[config.mk]
export PLATFORM = asap7
export DESIGN_NAME = jedro_1_writeback
export DESIGN_NICKNAME = d
export VERILOG_FILES = /design/src/rtl/jedro_1_writeback_pkg.sv /design/src/rtl/jedro_1_writeback_fifo.sv /design/src/rtl/jedro_1_writeback.sv
export SDC_FILE = /design/constraint.sdc
export NUM_CORES = 1
export LEC_CHECK = 0
export BUFFER_PORTS_ARGS = -buffer_cell BUFx2_ASAP7_75t_R
export CORE_ASPECT_RATIO = 1.75
export CORE_MARGIN = 0.75
export CORE_UTILIZATION = 65
export CORNER = WC
export CTS_BUF_LIST = BUFx16f_ASAP7_75t_R
export CTS_CLUSTER_DIAMETER = 10
export DETAILED_ROUTE_END_ITERATION = 12
export PLACE_DENSITY_LB_ADDON = 0.15
export SLEW_MARGIN = 20
export SYNTH_ARGS = -nofsm -noshare
export SYNTH_HDL_FRONTEND = slang
export SYNTH_SLANG_ARGS = --single-unit
[constraint.sdc]
# times in ps, capacitances in fF
create_clock -name clk_i -period 920 [get_ports clk_i]
set_input_delay 184 -clock clk_i [delete_from_list [all_inputs] [get_ports clk_i]]
set_output_delay 184 -clock clk_i [all_outputs]
set_load 2 [all_outputs]
[src/rtl/jedro_1_writeback_pkg.sv]
// jedro_1_writeback_pkg: shared types and constants for the jedro_1 writeback stage.
//   wb_entry_t    - one queued register-file write (data + destination address), default widths
//   wb_sel_e      - which source owns the register-file write port in a given cycle
//   WB_FIFO_DEPTH - default depth of the ALU result FIFO
package jedro_1_writeback_pkg;

    localparam int unsigned WB_DATA_WIDTH     = 32;
    localparam int unsigned WB_REG_ADDR_WIDTH = 5;
    localparam int unsigned WB_FIFO_DEPTH     = 4;

    typedef struct packed {
        logic [WB_DATA_WIDTH-1:0]     data;
        logic [WB_REG_ADDR_WIDTH-1:0] addr;
    } wb_entry_t;

    typedef enum logic [1:0] {
        SelNone,
        SelFifo,
        SelLsu,
        SelAlu
    } wb_sel_e;

endpackage

[src/rtl/jedro_1_writeback_fifo.sv]
// jedro_1_writeback_fifo: synchronous in-order FIFO for deferred ALU writeback entries.
// Ports:
//   clk_i, rst_i      clock, synchronous active-high reset (flushes all entries)
//   push_i/push_data_i  enqueue one entry at the tail
//   pop_i             dequeue the head entry
//   head_o            head entry (valid when !empty_o)
//   full_o, empty_o, count_o  occupancy
//   entries_o/valid_o per-entry read-out in age order: index 0 is the head (oldest)
module jedro_1_writeback_fifo #(
    parameter int unsigned WIDTH = 37,
    parameter int unsigned DEPTH = 4,
    localparam int unsigned PTR_W = $clog2(DEPTH),
    localparam int unsigned CNT_W = PTR_W + 1
) (
    input  logic                        clk_i,
    input  logic                        rst_i,
    input  logic                        push_i,
    input  logic [WIDTH-1:0]            push_data_i,
    input  logic                        pop_i,
    output logic [WIDTH-1:0]            head_o,
    output logic                        full_o,
    output logic                        empty_o,
    output logic [CNT_W-1:0]            count_o,
    output logic [DEPTH-1:0][WIDTH-1:0] entries_o,
    output logic [DEPTH-1:0]            valid_o
);

    logic [DEPTH-1:0][WIDTH-1:0] mem_q, mem_d;
    logic [PTR_W-1:0]            wr_ptr_q, wr_ptr_d;
    logic [PTR_W-1:0]            rd_ptr_q, rd_ptr_d;
    logic [CNT_W-1:0]            count_q, count_d;

    // Pointers wrap naturally because DEPTH is a power of two.
    always_comb begin
        mem_d    = mem_q;
        wr_ptr_d = wr_ptr_q;
        rd_ptr_d = rd_ptr_q;
        if (push_i) begin
            mem_d[wr_ptr_q] = push_data_i;
            wr_ptr_d        = wr_ptr_q + PTR_W'(1);
        end
        if (pop_i) begin
            rd_ptr_d = rd_ptr_q + PTR_W'(1);
        end
        count_d = count_q + CNT_W'(push_i) - CNT_W'(pop_i);
    end

    always_ff @(posedge clk_i) begin
        if (rst_i) begin
            wr_ptr_q <= '0;
            rd_ptr_q <= '0;
            count_q  <= '0;
        end else begin
            wr_ptr_q <= wr_ptr_d;
            rd_ptr_q <= rd_ptr_d;
            count_q  <= count_d;
        end
    end

    // Storage needs no reset: occupancy alone decides what is valid.
    always_ff @(posedge clk_i) begin
        mem_q <= mem_d;
    end

    always_comb begin
        for (int i = 0; i < int'(DEPTH); i++) begin
            entries_o[i] = mem_q[rd_ptr_q + PTR_W'(i)];
            valid_o[i]   = CNT_W'(i) < count_q;
        end
    end

    assign head_o  = mem_q[rd_ptr_q];
    assign full_o  = (count_q == CNT_W'(DEPTH));
    assign empty_o = (count_q == '0);
    assign count_o = count_q;

    push_full_no_pop : assert property (@(posedge clk_i) disable iff (rst_i)
        !(push_i && full_o && !pop_i));
    pop_empty : assert property (@(posedge clk_i) disable iff (rst_i)
        !(pop_i && empty_o));

endmodule

[src/rtl/jedro_1_writeback.sv]
// jedro_1_writeback: arbitrates registered ALU results and LSU load returns onto the single
// register-file write port. ALU results that lose arbitration queue in an in-order FIFO;
// stall_o throttles the decoder before the FIFO can overflow.
// Ports:
//   clk_i, rst_i                         clock, synchronous active-high reset
//   alu_res_i/alu_dest_addr_i/alu_reg_wb_i  ALU result, single-cycle valid, no backpressure
//   lsu_rdata_i/lsu_dest_addr_i/lsu_valid_i load return, held until lsu_ready_o
//   lsu_ready_o                          load accepted this cycle (combinational)
//   rf_wdata_o/rf_waddr_o/rf_we_o        registered register-file write
//   stall_o                              registered decoder stall request
// Optional feature, macro JEDRO_1_WB_FWD_EN: adds fwd_raddr_i/fwd_hit_o/fwd_data_o, a
// combinational lookup over queued entries and the registered rf_* write (youngest wins).
module jedro_1_writeback
    import jedro_1_writeback_pkg::*;
#(
    parameter int unsigned DATA_WIDTH     = 32,
    parameter int unsigned REG_ADDR_WIDTH = 5,
    parameter int unsigned FIFO_DEPTH     = WB_FIFO_DEPTH
) (
    input  logic                      clk_i,
    input  logic                      rst_i,
    input  logic [DATA_WIDTH-1:0]     alu_res_i,
    input  logic [REG_ADDR_WIDTH-1:0] alu_dest_addr_i,
    input  logic                      alu_reg_wb_i,
    input  logic [DATA_WIDTH-1:0]     lsu_rdata_i,
    input  logic [REG_ADDR_WIDTH-1:0] lsu_dest_addr_i,
    input  logic                      lsu_valid_i,
    output logic                      lsu_ready_o,
    output logic [DATA_WIDTH-1:0]     rf_wdata_o,
    output logic [REG_ADDR_WIDTH-1:0] rf_waddr_o,
    output logic                      rf_we_o,
    output logic                      stall_o
`ifdef JEDRO_1_WB_FWD_EN
    ,
    input  logic [REG_ADDR_WIDTH-1:0] fwd_raddr_i,
    output logic                      fwd_hit_o,
    output logic [DATA_WIDTH-1:0]     fwd_data_o
`endif
);

    localparam int unsigned ENTRY_W = DATA_WIDTH + REG_ADDR_WIDTH;
    localparam int unsigned CNT_W   = $clog2(FIFO_DEPTH) + 1;

    logic                             alu_ok;
    logic                             fifo_push, fifo_pop;
    logic                             fifo_full, fifo_empty;
    logic [CNT_W-1:0]                 fifo_count, count_next;
    logic [ENTRY_W-1:0]               fifo_head;
    logic [FIFO_DEPTH-1:0][ENTRY_W-1:0] fifo_entries;
    logic [FIFO_DEPTH-1:0]            fifo_valid;
    wb_sel_e                          sel;

    logic [DATA_WIDTH-1:0]            rf_wdata_q, rf_wdata_d;
    logic [REG_ADDR_WIDTH-1:0]        rf_waddr_q, rf_waddr_d;
    logic                             rf_we_q, rf_we_d;
    logic                             stall_q, stall_d;

    // x0 results are discarded at the door so the FIFO only ever holds real writes.
    assign alu_ok = alu_reg_wb_i && (alu_dest_addr_i != '0);

    always_comb begin
        sel = SelNone;
        if (fifo_full) begin
            sel = SelFifo;
        end else if (lsu_valid_i) begin
            sel = SelLsu;
        end else if (!fifo_empty) begin
            sel = SelFifo;
        end else if (alu_ok) begin
            sel = SelAlu;
        end
    end

    assign lsu_ready_o = !rst_i && (sel == SelLsu);
    assign fifo_pop    = !rst_i && (sel == SelFifo);
    assign fifo_push   = !rst_i && alu_ok && (sel != SelAlu);

    always_comb begin
        rf_wdata_d = rf_wdata_q;
        rf_waddr_d = rf_waddr_q;
        rf_we_d    = 1'b0;
        unique case (sel)
            SelFifo: begin
                rf_we_d    = 1'b1;
                rf_wdata_d = fifo_head[ENTRY_W-1:REG_ADDR_WIDTH];
                rf_waddr_d = fifo_head[REG_ADDR_WIDTH-1:0];
            end
            SelLsu: begin
                // An x0 load still handshakes but never writes.
                rf_we_d    = (lsu_dest_addr_i != '0);
                rf_wdata_d = lsu_rdata_i;
                rf_waddr_d = lsu_dest_addr_i;
            end
            SelAlu: begin
                rf_we_d    = 1'b1;
                rf_wdata_d = alu_res_i;
                rf_waddr_d = alu_dest_addr_i;
            end
            SelNone: begin
                rf_we_d = 1'b0;
            end
        endcase
    end

    // Stall one entry early: the ALU may already have a result in flight.
    assign count_next = fifo_count + CNT_W'(fifo_push) - CNT_W'(fifo_pop);
    assign stall_d    = (count_next >= CNT_W'(FIFO_DEPTH - 1));

    always_ff @(posedge clk_i) begin
        if (rst_i) begin
            rf_wdata_q <= '0;
            rf_waddr_q <= '0;
            rf_we_q    <= 1'b0;
            stall_q    <= 1'b0;
        end else begin
            rf_wdata_q <= rf_wdata_d;
            rf_waddr_q <= rf_waddr_d;
            rf_we_q    <= rf_we_d;
            stall_q    <= stall_d;
        end
    end

    assign rf_wdata_o = rf_wdata_q;
    assign rf_waddr_o = rf_waddr_q;
    assign rf_we_o    = rf_we_q;
    assign stall_o    = stall_q;

    jedro_1_writeback_fifo #(
        .WIDTH (ENTRY_W),
        .DEPTH (FIFO_DEPTH)
    ) u_fifo (
        .clk_i       (clk_i),
        .rst_i       (rst_i),
        .push_i      (fifo_push),
        .push_data_i ({alu_res_i, alu_dest_addr_i}),
        .pop_i       (fifo_pop),
        .head_o      (fifo_head),
        .full_o      (fifo_full),
        .empty_o     (fifo_empty),
        .count_o     (fifo_count),
        .entries_o   (fifo_entries),
        .valid_o     (fifo_valid)
    );

`ifdef JEDRO_1_WB_FWD_EN
    // Later matches override earlier ones: rf stage is oldest, FIFO tail is youngest.
    always_comb begin
        fwd_hit_o  = 1'b0;
        fwd_data_o = '0;
        if (rf_we_q && (rf_waddr_q == fwd_raddr_i)) begin
            fwd_hit_o  = 1'b1;
            fwd_data_o = rf_wdata_q;
        end
        for (int i = 0; i < int'(FIFO_DEPTH); i++) begin
            if (fifo_valid[i] && (fifo_entries[i][REG_ADDR_WIDTH-1:0] == fwd_raddr_i)) begin
                fwd_hit_o  = 1'b1;
                fwd_data_o = fifo_entries[i][ENTRY_W-1:REG_ADDR_WIDTH];
            end
        end
        if (fwd_raddr_i == '0) begin
            fwd_hit_o  = 1'b0;
            fwd_data_o = '0;
        end
    end
`else
    logic unused_fwd;
    assign unused_fwd = ^{fifo_entries, fifo_valid};
`endif

endmodule

==> results.md, run 1 <==
- Status: complete, no violations
- Slew HR: 0.2170
- Required time of the worst setup path: 736 ps
- Clock power frac: 0.191
- # setup viols final: 0
- GRT Util Overall: 0.1380
- Synth unique cells: 30
- Net load switching power: 0.3219 mW
- Measured slew at the worst slew-check pin: 250.6 ps
- CTS H-tree depth: 4
- First drt pass iteration count: 4
- Clock tree buffer depth: 2
- Pins Over Slew Limit: 0
- Max VDD drop: 0.002421 V
- Switching part of the total: 0.3132
- Arr. time, crit path: 503 ps
- # DRC: 0
- Later-pin clock latency in the skew report: 85 ps
- Synthesized cell area: 154.6 um^2
- Maximum fanout along the worst path: 26
- Syn_nets: 1272
- Core box area: 235.1 um^2
- Number of global-route vias before repair: 10110
- Area growth from synthesis to layout: 8.433%
- Die width: 13.16 um
- IO Pins: 118
- Buffers and inverters on the worst path: 4
- DIE AREA: 288.1 um^2
- RSZ-0062 raised after global routing: no
- Slowest CP cell: BUFx2
- Hold path cells: 1
- Diode count: 0
- Crit path top cell by count: BUFx2
- Worst setup margin: 232.6 ps
- Post-Syn Instances: 1193
- Clock skew: 8.725 ps
- Syn. warnings: 1
- Peak Freq: 1.455 GHz
- Nets@finish: 1320
- Avg WL per Cell: 2.309 um
- Vias per cell: 7.793
- Maximum capacitance violations: 0
- Clk Tree Root Cell: BUFx16f
- CTS tree: built
- Tcrit/Tclk final: 0.7472
- CP delay by family, top: buffers and inverters
- Pwr per Cell Area: 6133 mW/mm^2
- Hold Crit Class: reg2reg
- Worst setup SP type: input pin
- ANT nets after route: 0
- Initial Utilization: 0.6574
- Gr ovfl total: 0
- Setup TNS: 0 ps
- # port buffers: 117
- Largest net degree at the start of global routing: 115
- DRT iter0 DRCs: 197
- CTS Buf Count: 17
- Setup WS pre-CTS: 212.7 ps
- Gate power share: 0.405
- Reg2reg path depth: 9
- Crit path kind: in2out
- Post-cts sizing count: 0
- Flop pwr share: 0.404
- First-pass GRT wire length: 5.104 mm
- Crit path time final: 687.4 ps
- Cts hold-fix bufs: 0
- Routed WL: 3.242 mm
- FF+latch count, synth: 194
- DR vias: 10940
- Detail Placement HPWL: 2.008 mm
- Final hold violation count: 0
- Cell breakdown of the critical path: BUFx2 > INVx2 > BUFx2 > AND2x2 > BUFx2
- Mean Syn Cell Area: 0.1296 um^2
- Leakage: 2005 nW
- Critical Path Max Stage Delay: 113 ps
- Worst-path clk slew: 19 ps
- Critical Path Stages: 5
- Share of cells above drive strength 1: 0.4697
- FP Rows: 75
- Post-synthesis sequential area ratio: 0.3660
- Setup Fix Bufs, Post-CTS: 0
- Routability cong.: 0.5534
- CP endpoint kind: output port
- DIE HEIGHT: 21.90 um
- TritonCTS Sinks: 194
- Internal Pwr Total: 0.7039 mW
synthesized netlist by cell type, drive strengths merged:
cell type	n	area, um^2
FA	1	0.2041
AND5	2	0.5832
AND2	44	3.907
INV	197	8.617
AOI21	3	0.3499
XNOR2	3	0.4811
AND4	76	7.757
AND3	7	0.6124
DFFHQN	194	56.57
AO21	79	7.757
BUF	120	11.01
OR5	4	0.4666
OA211	75	8.748
OR3	4	0.3499
NOR2	2	0.1750
OA31	74	16.18
OAI21	2	0.2333
OA21	149	15.21
NAND2	77	6.794
OA22	1	0.1458
OA221	2	0.4666
OR4	75	7.655
AO221	2	0.2916
cell type report:
cell class,instances,area (um^2)
multi-input cells,682,78.37
fillers,1221,67.51
flip-flops and latches,194,56.61
repair buffers,149,12.47
inverters,197,8.646
clock buffers,20,6.415
well taps,150,4.374
clock inverters,12,0.7144
power groups by stage:
stage / clock network (mW) / registers, mW / logic (mW)
2_1_floorplan: 0 / 0.405 / 0.378
3_5_place_dp: 0 / 0.421 / 0.410
5_1_grt: 0.204 / 0.420 / 0.435
4_1_cts: 0.198 / 0.415 / 0.413
3_3_place_gp: 0 / 0.420 / 0.405
6_report: 0.196 / 0.415 / 0.416
worst reg2reg max path, stage delays in order (launching register included):
cell	delay [ps]
DFFHQNx1	124
NAND2x1	49
OAI21x1	63
AO21x1	45
AND3x1	46
FAx1	36
XNOR2x2	53
XNOR2x2	52
AND2x2	31
AO221x1	47
state kept, by name, indices dropped and copies added (netlist names):
name,flops
u_fifo.wr_ptr_q,2
u_fifo.rd_ptr_q,2
u_fifo.mem_q,148
stall_o,1
rf_waddr_o,5
u_fifo.count_o,3
rf_we_o,1
rf_wdata_o,32
cell families after synthesis:
kind of cell,synth area share
flip-flops,0.3660
XOR/XNOR,0.003113
adder cells (fa/ha/maj),0.001321
buffers and inverters,0.1270
AO/OA/AOI/OAI,0.3195
AND/OR/NAND/NOR,0.1831
placed cells by master, fill, tap and decap left out, types with 2 or more instances in the layout:
cell type and n:
AOI21x1 3, BUFx10 2, AO21x2 58, BUFx2 123
BUFx4f 3, NAND2x1 76, OA221x2 2, INVx2 5
OR5x1 4, OR4x1 75, OA31x2 74, DFFHQNx1 192
BUFx16f 20, OR3x1 4, AO21x1 21, INVx1 200
INVx3 3, NOR2x1 2, BUFx6f 12, AO221x1 2
OA21x2 149, AND3x1 7, BUFx3 6, BUFx5 2
AND4x1 76, AND5x2 2, OAI21x1 2, OA211x2 75
XNOR2x2 3, AND2x2 43
final timing paths:
kind	startpoint	end	slack [ps]
worst max register to register	u_fifo.count_o[1]	stall_o	367
worst min register to register	u_fifo.mem_q[85]	u_fifo.mem_q[85]	78
worst min-delay path	u_fifo.mem_q[85]	u_fifo.mem_q[85]	78
worst max-delay path	rst_i	lsu_ready_o	233
metrics by stage:
stage               area (um^2)    util  cells  total power, mW  hold WS, ps
floorplan                 154.6       -   1193           0.7832        75.18
global placement          158.2  0.6730   1357           0.8247        77.97
CTS                       167.0  0.7101   1400            1.026        78.07
detailed placement        159.8  0.6798   1368           0.8310        78.01
global route              167.6  0.7129   1404            1.060        81.42
finish                    167.6  0.7129   1404            1.028        78.33
routing by layer:
metal,GRT usage,wire length [um],part of all wire
M7,0,0,0
M6,0,0,0
M5,0.04281,100,0.031
M4,0.02557,300,0.093
M3,0.3059,1711,0.53
M2,0.2938,1129,0.35
(Power assumes the default switching activity.)
==> run 2: changes to the inputs <==
ABC_AREA = 1   (was default)
CORE_UTILIZATION = 53   (was 65)
clock period = 610 ps   (was 920 ps; I/O delays follow)
==> run 2 against run 1 <==
  * First-iteration DRC count down 9.1%
  * Flip-flop and latch count stayed put
  * Critical path type is now reg2reg
  * Highest routed layer unchanged
  * Critical path depth increased by 4
==> results.md, run 2 <==
- Status: complete, no violations
- Initial Utilization: 0.5385
- IO Pins: 118
- M2 Wirelength: 1.023 mm
- Post-cts sizing count: 0
- Avg WL per Cell: 2.137 um
- Post-synthesis sequential area ratio: 0.4215
- Min-delay src: lsu_rdata_i[10]
- Required time of the worst setup path: 675 ps
- CP endpoint kind: register
- Setup TNS: 0 ps
- Tcrit/Tclk final: 0.8608
- Pins Over Slew Limit: 0
- Area growth from synthesis to layout: 11.48%
- Synth unique cells: 26
- # port buffers: 117
- Worst-path clk slew: 19 ps
- WL M3: 1.431 mm
- Post-Syn Instances: 1042
- First drt pass iteration count: 4
- Hold Crit Class: in2reg
- Die width: 13.53 um
- WL M4: 217 um
- Async SR Flop Fraction: 0
- RR Startpoint: u_fifo.count_o[2]
- Tot Pwr: 1.427 mW
- WHS Endpoint: rf_wdata_o[10]
- Number of global-route vias before repair: 8799
- Diode count: 0
- CTS tree: built
- Leakage: 1657 nW
- Synthesized cell area: 134.2 um^2
- Setup Fix Bufs, Post-CTS: 0
- Peak Freq: 1.904 GHz
- Syn. warnings: 1
- Nets@finish: 1194
- TritonCTS Sinks: 194
- Clk Tree Root Cell: BUFx16f
- Gate power share: 0.373
- Fillers: 1374
- Later-pin clock latency in the skew report: 85 ps
- Non-filler cells in the finished layout: 1282
- Cell breakdown of the critical path: INVx1 > NOR2x1 > AOI21x1 > NAND2x2 > NOR2x2 > BUFx3 > INVx1 > NAND2x1 > AND3x1
- Core box area: 249.2 um^2
- Post-DP Area: 141.7 um^2
- Hold slack final: 73.13 ps
- Crit path kind: reg2reg
- Hold path cells: 3
- Final hold violation count: 0
- Crit path time final: 525.1 ps
- # setup viols final: 0
- Commonest non-fill, non-tap cell in the layout: AO21x1
- DRT iter0 DRCs: 179
- Buffers and inverters on the worst path: 3
- Max VDD drop: 0.003010 V
- Routability cong.: 0.5424
- Slew HR: 0.2185
- Routed WL: 2.740 mm
- GRT Util Overall: 0.1127
- Gr ovfl total: 0
- Reg2Reg Setup Slack: 85 ps
- Worst setup SP type: register
- Post-synth top area cell: DFFHQNx1
- Clock power frac: 0.217
- Reg2reg path depth: 9
- Crit path top cell by count: INVx1
- Ys flop type: DFFHQNx1
- Share of cells above drive strength 1: 0.1844
- Measured slew at the worst slew-check pin: 250.1 ps
- Count leader, synth: AO21x1
- FP Rows: 77
- Pwr per Cell Area: 9536 mW/mm^2
- DR vias: 9196
- Flop pwr share: 0.410
- Switching part of the total: 0.3118
- Top cell type's share of synthesized area: 0.4215
- Most frequent cells in the layout: AO21x1 (369), DFFHQNx1 (191), BUFx2 (130), INVx1 (93), NOR2x1 (82)
- Worst R2R End: u_fifo.wr_ptr_q[1]
- CP delay by family, top: simple AND/OR/NAND/NOR gates
- Mean Syn Cell Area: 0.1288 um^2
- First-pass GRT wire length: 4.334 mm
- Internal Pwr Total: 0.9803 mW
- Clock skew: 7.165 ps
- CTS Buf Count: 17
- Maximum capacitance violations: 0
- Clock tree buffer depth: 2
- DIE HEIGHT: 22.55 um
- Detail Placement HPWL: 1.673 mm
- DIE AREA: 305.1 um^2
- Slowest CP cell: DFFHQNx1
- # DRC: 0
- Design Area, Final: 149.6 um^2
- RSZ-0062 raised after global routing: no
- Largest net degree at the start of global routing: 75
- Area contributors post-synth: DFFHQNx1 (42%), AO21x1 (24%), OAI21x1 (6.9%)
- Synth top cells by count: AO21x1 (370), DFFHQNx1 (194), INVx1 (96)
- Vias per cell: 7.173
- Critical Path Max Stage Delay: 94 ps
- Net load switching power: 0.4448 mW
- ANT nets after route: 0
- CTS H-tree depth: 4
- Cts hold-fix bufs: 0
- Maximum fanout along the worst path: 32
- Arr. time, crit path: 590 ps
- Placed cells: 1248
- Largest register FFs: 148
- Syn_nets: 1121
- Top reg by flops: u_fifo.mem_q
- FF+latch count, synth: 194
[run 2: how the worst max path moves through the flow]
stage                             from  slack, ps  cells past startpoint                 end
finish               u_fifo.count_o[2]         85                      9  u_fifo.wr_ptr_q[1]
CTS                  u_fifo.count_o[2]         82                      9  u_fifo.wr_ptr_q[1]
global placement    alu_dest_addr_i[0]         62                      9  u_fifo.wr_ptr_q[1]
floorplan           alu_dest_addr_i[2]        130                     11             stall_o
global route         u_fifo.count_o[2]         61                      9  u_fifo.wr_ptr_q[1]
detailed placement  alu_dest_addr_i[0]         55                      9  u_fifo.wr_ptr_q[1]
[run 2: final cells by class]
type	count	area (um^2)	area share
multi-input cells	661	65.60	0.4384
clock inverters	11	0.8165	0.005457
clock buffers	21	6.736	0.04502
flip-flops and latches	194	56.63	0.3785
well taps	154	4.491	0.03001
repair buffers	144	11.02	0.07367
inverters	97	4.330	0.02894
[run 2: per-layer routing]
metal,vias up,part of all wire,GRT usage
M3,423,0.52,0.2455
M7,-,0,0
M1,3701,-,-
M5,0,0.025,0.02855
M2,4992,0.37,0.2442
M4,80,0.079,0.02723
M6,0,0,0
[run 2: through the flow]
stage,setup slack [ps],utilization
after floorplan,130.1,-
after global placement,61.80,0.5686
after detailed placement,54.77,0.5686
after CTS,82.29,0.5989
after global routing,60.51,0.6003
final,84.91,0.6003
[run 2: logic make-up after synthesis]
kind of cell,Yosys count,synth area share
compound gates,545,0.4075
flops,194,0.4215
fa+ha+maj,1,0.001521
buf+inv,187,0.08984
simple gates,113,0.07724
xor+xnor,2,0.002390
[run 2: power by group through the flow]
stage                     Sequential [mW]  Clock, mW  Combinational (mW)
after detailed placement            0.593          0               0.531
after floorplan                     0.584          0               0.464
after global routing                0.592      0.323               0.561
after global placement              0.593          0               0.527
final                               0.585      0.309               0.533
after CTS                           0.585      0.311               0.534
[run 2: worst reg2reg max path, stage delays in order, from the launching register on]
cell and delay, ps:
DFFHQNx1 94, INVx1 46, NOR2x1 36, AOI21x1 34
NAND2x2 34, NOR2x2 62, BUFx3 94, INVx1 41
NAND2x1 23, AND3x1 43
==> run 3: changes to the inputs <==
CORE_ASPECT_RATIO = default   (was 1.75)
CORE_UTILIZATION = 49   (was 53)
==> run 3 against run 2 <==
  * Critical path depth fell by 1
  * Worst setup slack got worse by 2.7 ps
  * Final cell count fell by 2.4%
  * Combinational power barely moved
  * Flip-flop and latch count did not move
==> results.md, run 3 (synthesized netlist as in run 2, its figures left out) <==
- Slew HR: 0.2945
- First drt pass iteration count: 4
- Commonest non-fill, non-tap cell in the layout: AO21x1
- RSZ-0062 raised after global routing: no
- Largest net degree at the start of global routing: 75
- Clock tree buffer depth: 2
- DRT iter0 DRCs: 133
- CP endpoint kind: register
- Status: complete, no violations
- Largest register FFs: 148
- DIE AREA: 325.8 um^2
- Non-filler cells in the finished layout: 1251
- Gr ovfl total: 0
- Clock skew: 13.15 ps
- Diode count: 0
- DR vias: 9400
- Number of global-route vias before repair: 8835
- FP Rows: 61
- Core box area: 272.2 um^2
- Initial Utilization: 0.4931
- Routed WL: 2.771 mm
- Leakage: 1663 nW
- GRT Util Overall: 0.1050
- Design Area, Final: 149.3 um^2
- Routability cong.: 0.5310
- Pwr per Cell Area: 9512 mW/mm^2
- Detail Placement HPWL: 1.689 mm
- Hold Crit Class: in2reg
- CTS tree: built
- Cts hold-fix bufs: 0
- Worst setup SP type: register
- Worst-path clk slew: 19 ps
- Tot Pwr: 1.421 mW
- Top reg by flops: u_fifo.mem_q
- Arr. time, crit path: 595 ps
- Placed cells: 1214
- Area growth from synthesis to layout: 11.28%
- CTS H-tree depth: 4
- Setup Fix Bufs, Post-CTS: 0
- # setup viols final: 0
- Vias per cell: 7.514
- CTS Buf Count: 17
- Hold slack final: 67.15 ps
- Nets@finish: 1195
- Avg WL per Cell: 2.215 um
- Max VDD drop: 0.005764 V
- Die width: 18.05 um
- Tcrit/Tclk final: 0.8652
- Later-pin clock latency in the skew report: 89 ps
- Crit path kind: reg2reg
- IO Pins: 118
- Crit path time final: 527.8 ps
- Post-cts sizing count: 0
- Post-DP Area: 140.7 um^2
- First-pass GRT wire length: 4.414 mm
- DIE HEIGHT: 18.05 um
- Most frequent cells in the layout: AO21x1 (369), DFFHQNx1 (191), BUFx2 (129), INVx1 (92), NOR2x1 (82)
- TritonCTS Sinks: 194
- Peak Freq: 1.895 GHz
- Final hold violation count: 0
- Clk Tree Root Cell: BUFx16f
- Pins Over Slew Limit: 0
- Required time of the worst setup path: 677 ps
- ANT nets after route: 0
- Measured slew at the worst slew-check pin: 225.8 ps
- Share of cells above drive strength 1: 0.1860
- # port buffers: 117
- Setup TNS: 0 ps
- Maximum fanout along the worst path: 32
- # DRC: 0
- Maximum capacitance violations: 0
==> run 3: cell types whose count changed in the layout (fill, tap and decap cells not counted) <==
cell,before,now
BUFx16f,21,19
BUFx3,8,6
INVx2,9,8
BUFx6f,2,6
INVx3,3,4
INVx1,93,92
CKINVDCx5p33,0,2
BUFx2,130,129
CKINVDCx6p67,0,1
==> run 3: final timing paths <==
check	start	endpoint	slack (ps)	cells after the start
hold / removal	lsu_rdata_i[10]	rf_wdata_o[10]	67	3
setup reg to reg	u_fifo.count_o[2]	u_fifo.mem_q[129]	82	8
hold reg to reg	u_fifo.mem_q[111]	u_fifo.mem_q[111]	92	2
setup / recovery	u_fifo.count_o[2]	u_fifo.mem_q[129]	82	8
==> run 3: critical path, cell delays in order (launching register included) <==
cell and delay [ps]:
DFFHQNx1 97, INVx1 48, NOR2x1 36, AOI21x1 34
NAND2x2 33, NOR2x2 62, BUFx2 115, AO21x1 54
OAI21x1 18
==> run 3: per-stage QoR <==
step / setup slack (ps) / util
2_1_floorplan: 130.1 / -
3_3_place_gp: 76.50 / 0.5169
3_5_place_dp: 72.77 / 0.5169
4_1_cts: 90.72 / 0.5459
5_1_grt: 65.54 / 0.5488
6_report: 82.23 / 0.5488
==> run 3: layout make-up <==
class | count | area (um^2)
fillers | 1467 | 122.8
multi-input cells | 661 | 65.60
flip-flops and latches | 194 | 56.63
repair buffers | 145 | 11.36
clock buffers | 19 | 6.094
inverters | 97 | 4.330
well taps | 122 | 3.558
clock inverters | 13 | 1.779
==> run 3: layer usage <==
layer,part of all wire,up-vias,wire (um),global-route usage
M6,0,0,0,0
M5,0.018,0,51,0.01821
M2,0.43,5199,1190,0.2604
M4,0.075,72,209,0.02441
M1,-,3703,-,-
M7,0,-,0,0
M3,0.48,426,1319,0.2096
==> run 3: where the power goes <==
part / internal (mW) / switching, mW
logic: 0.277 / 0.255
registers: 0.514 / 0.0711
clock network: 0.175 / 0.126
total: 0.967 / 0.452
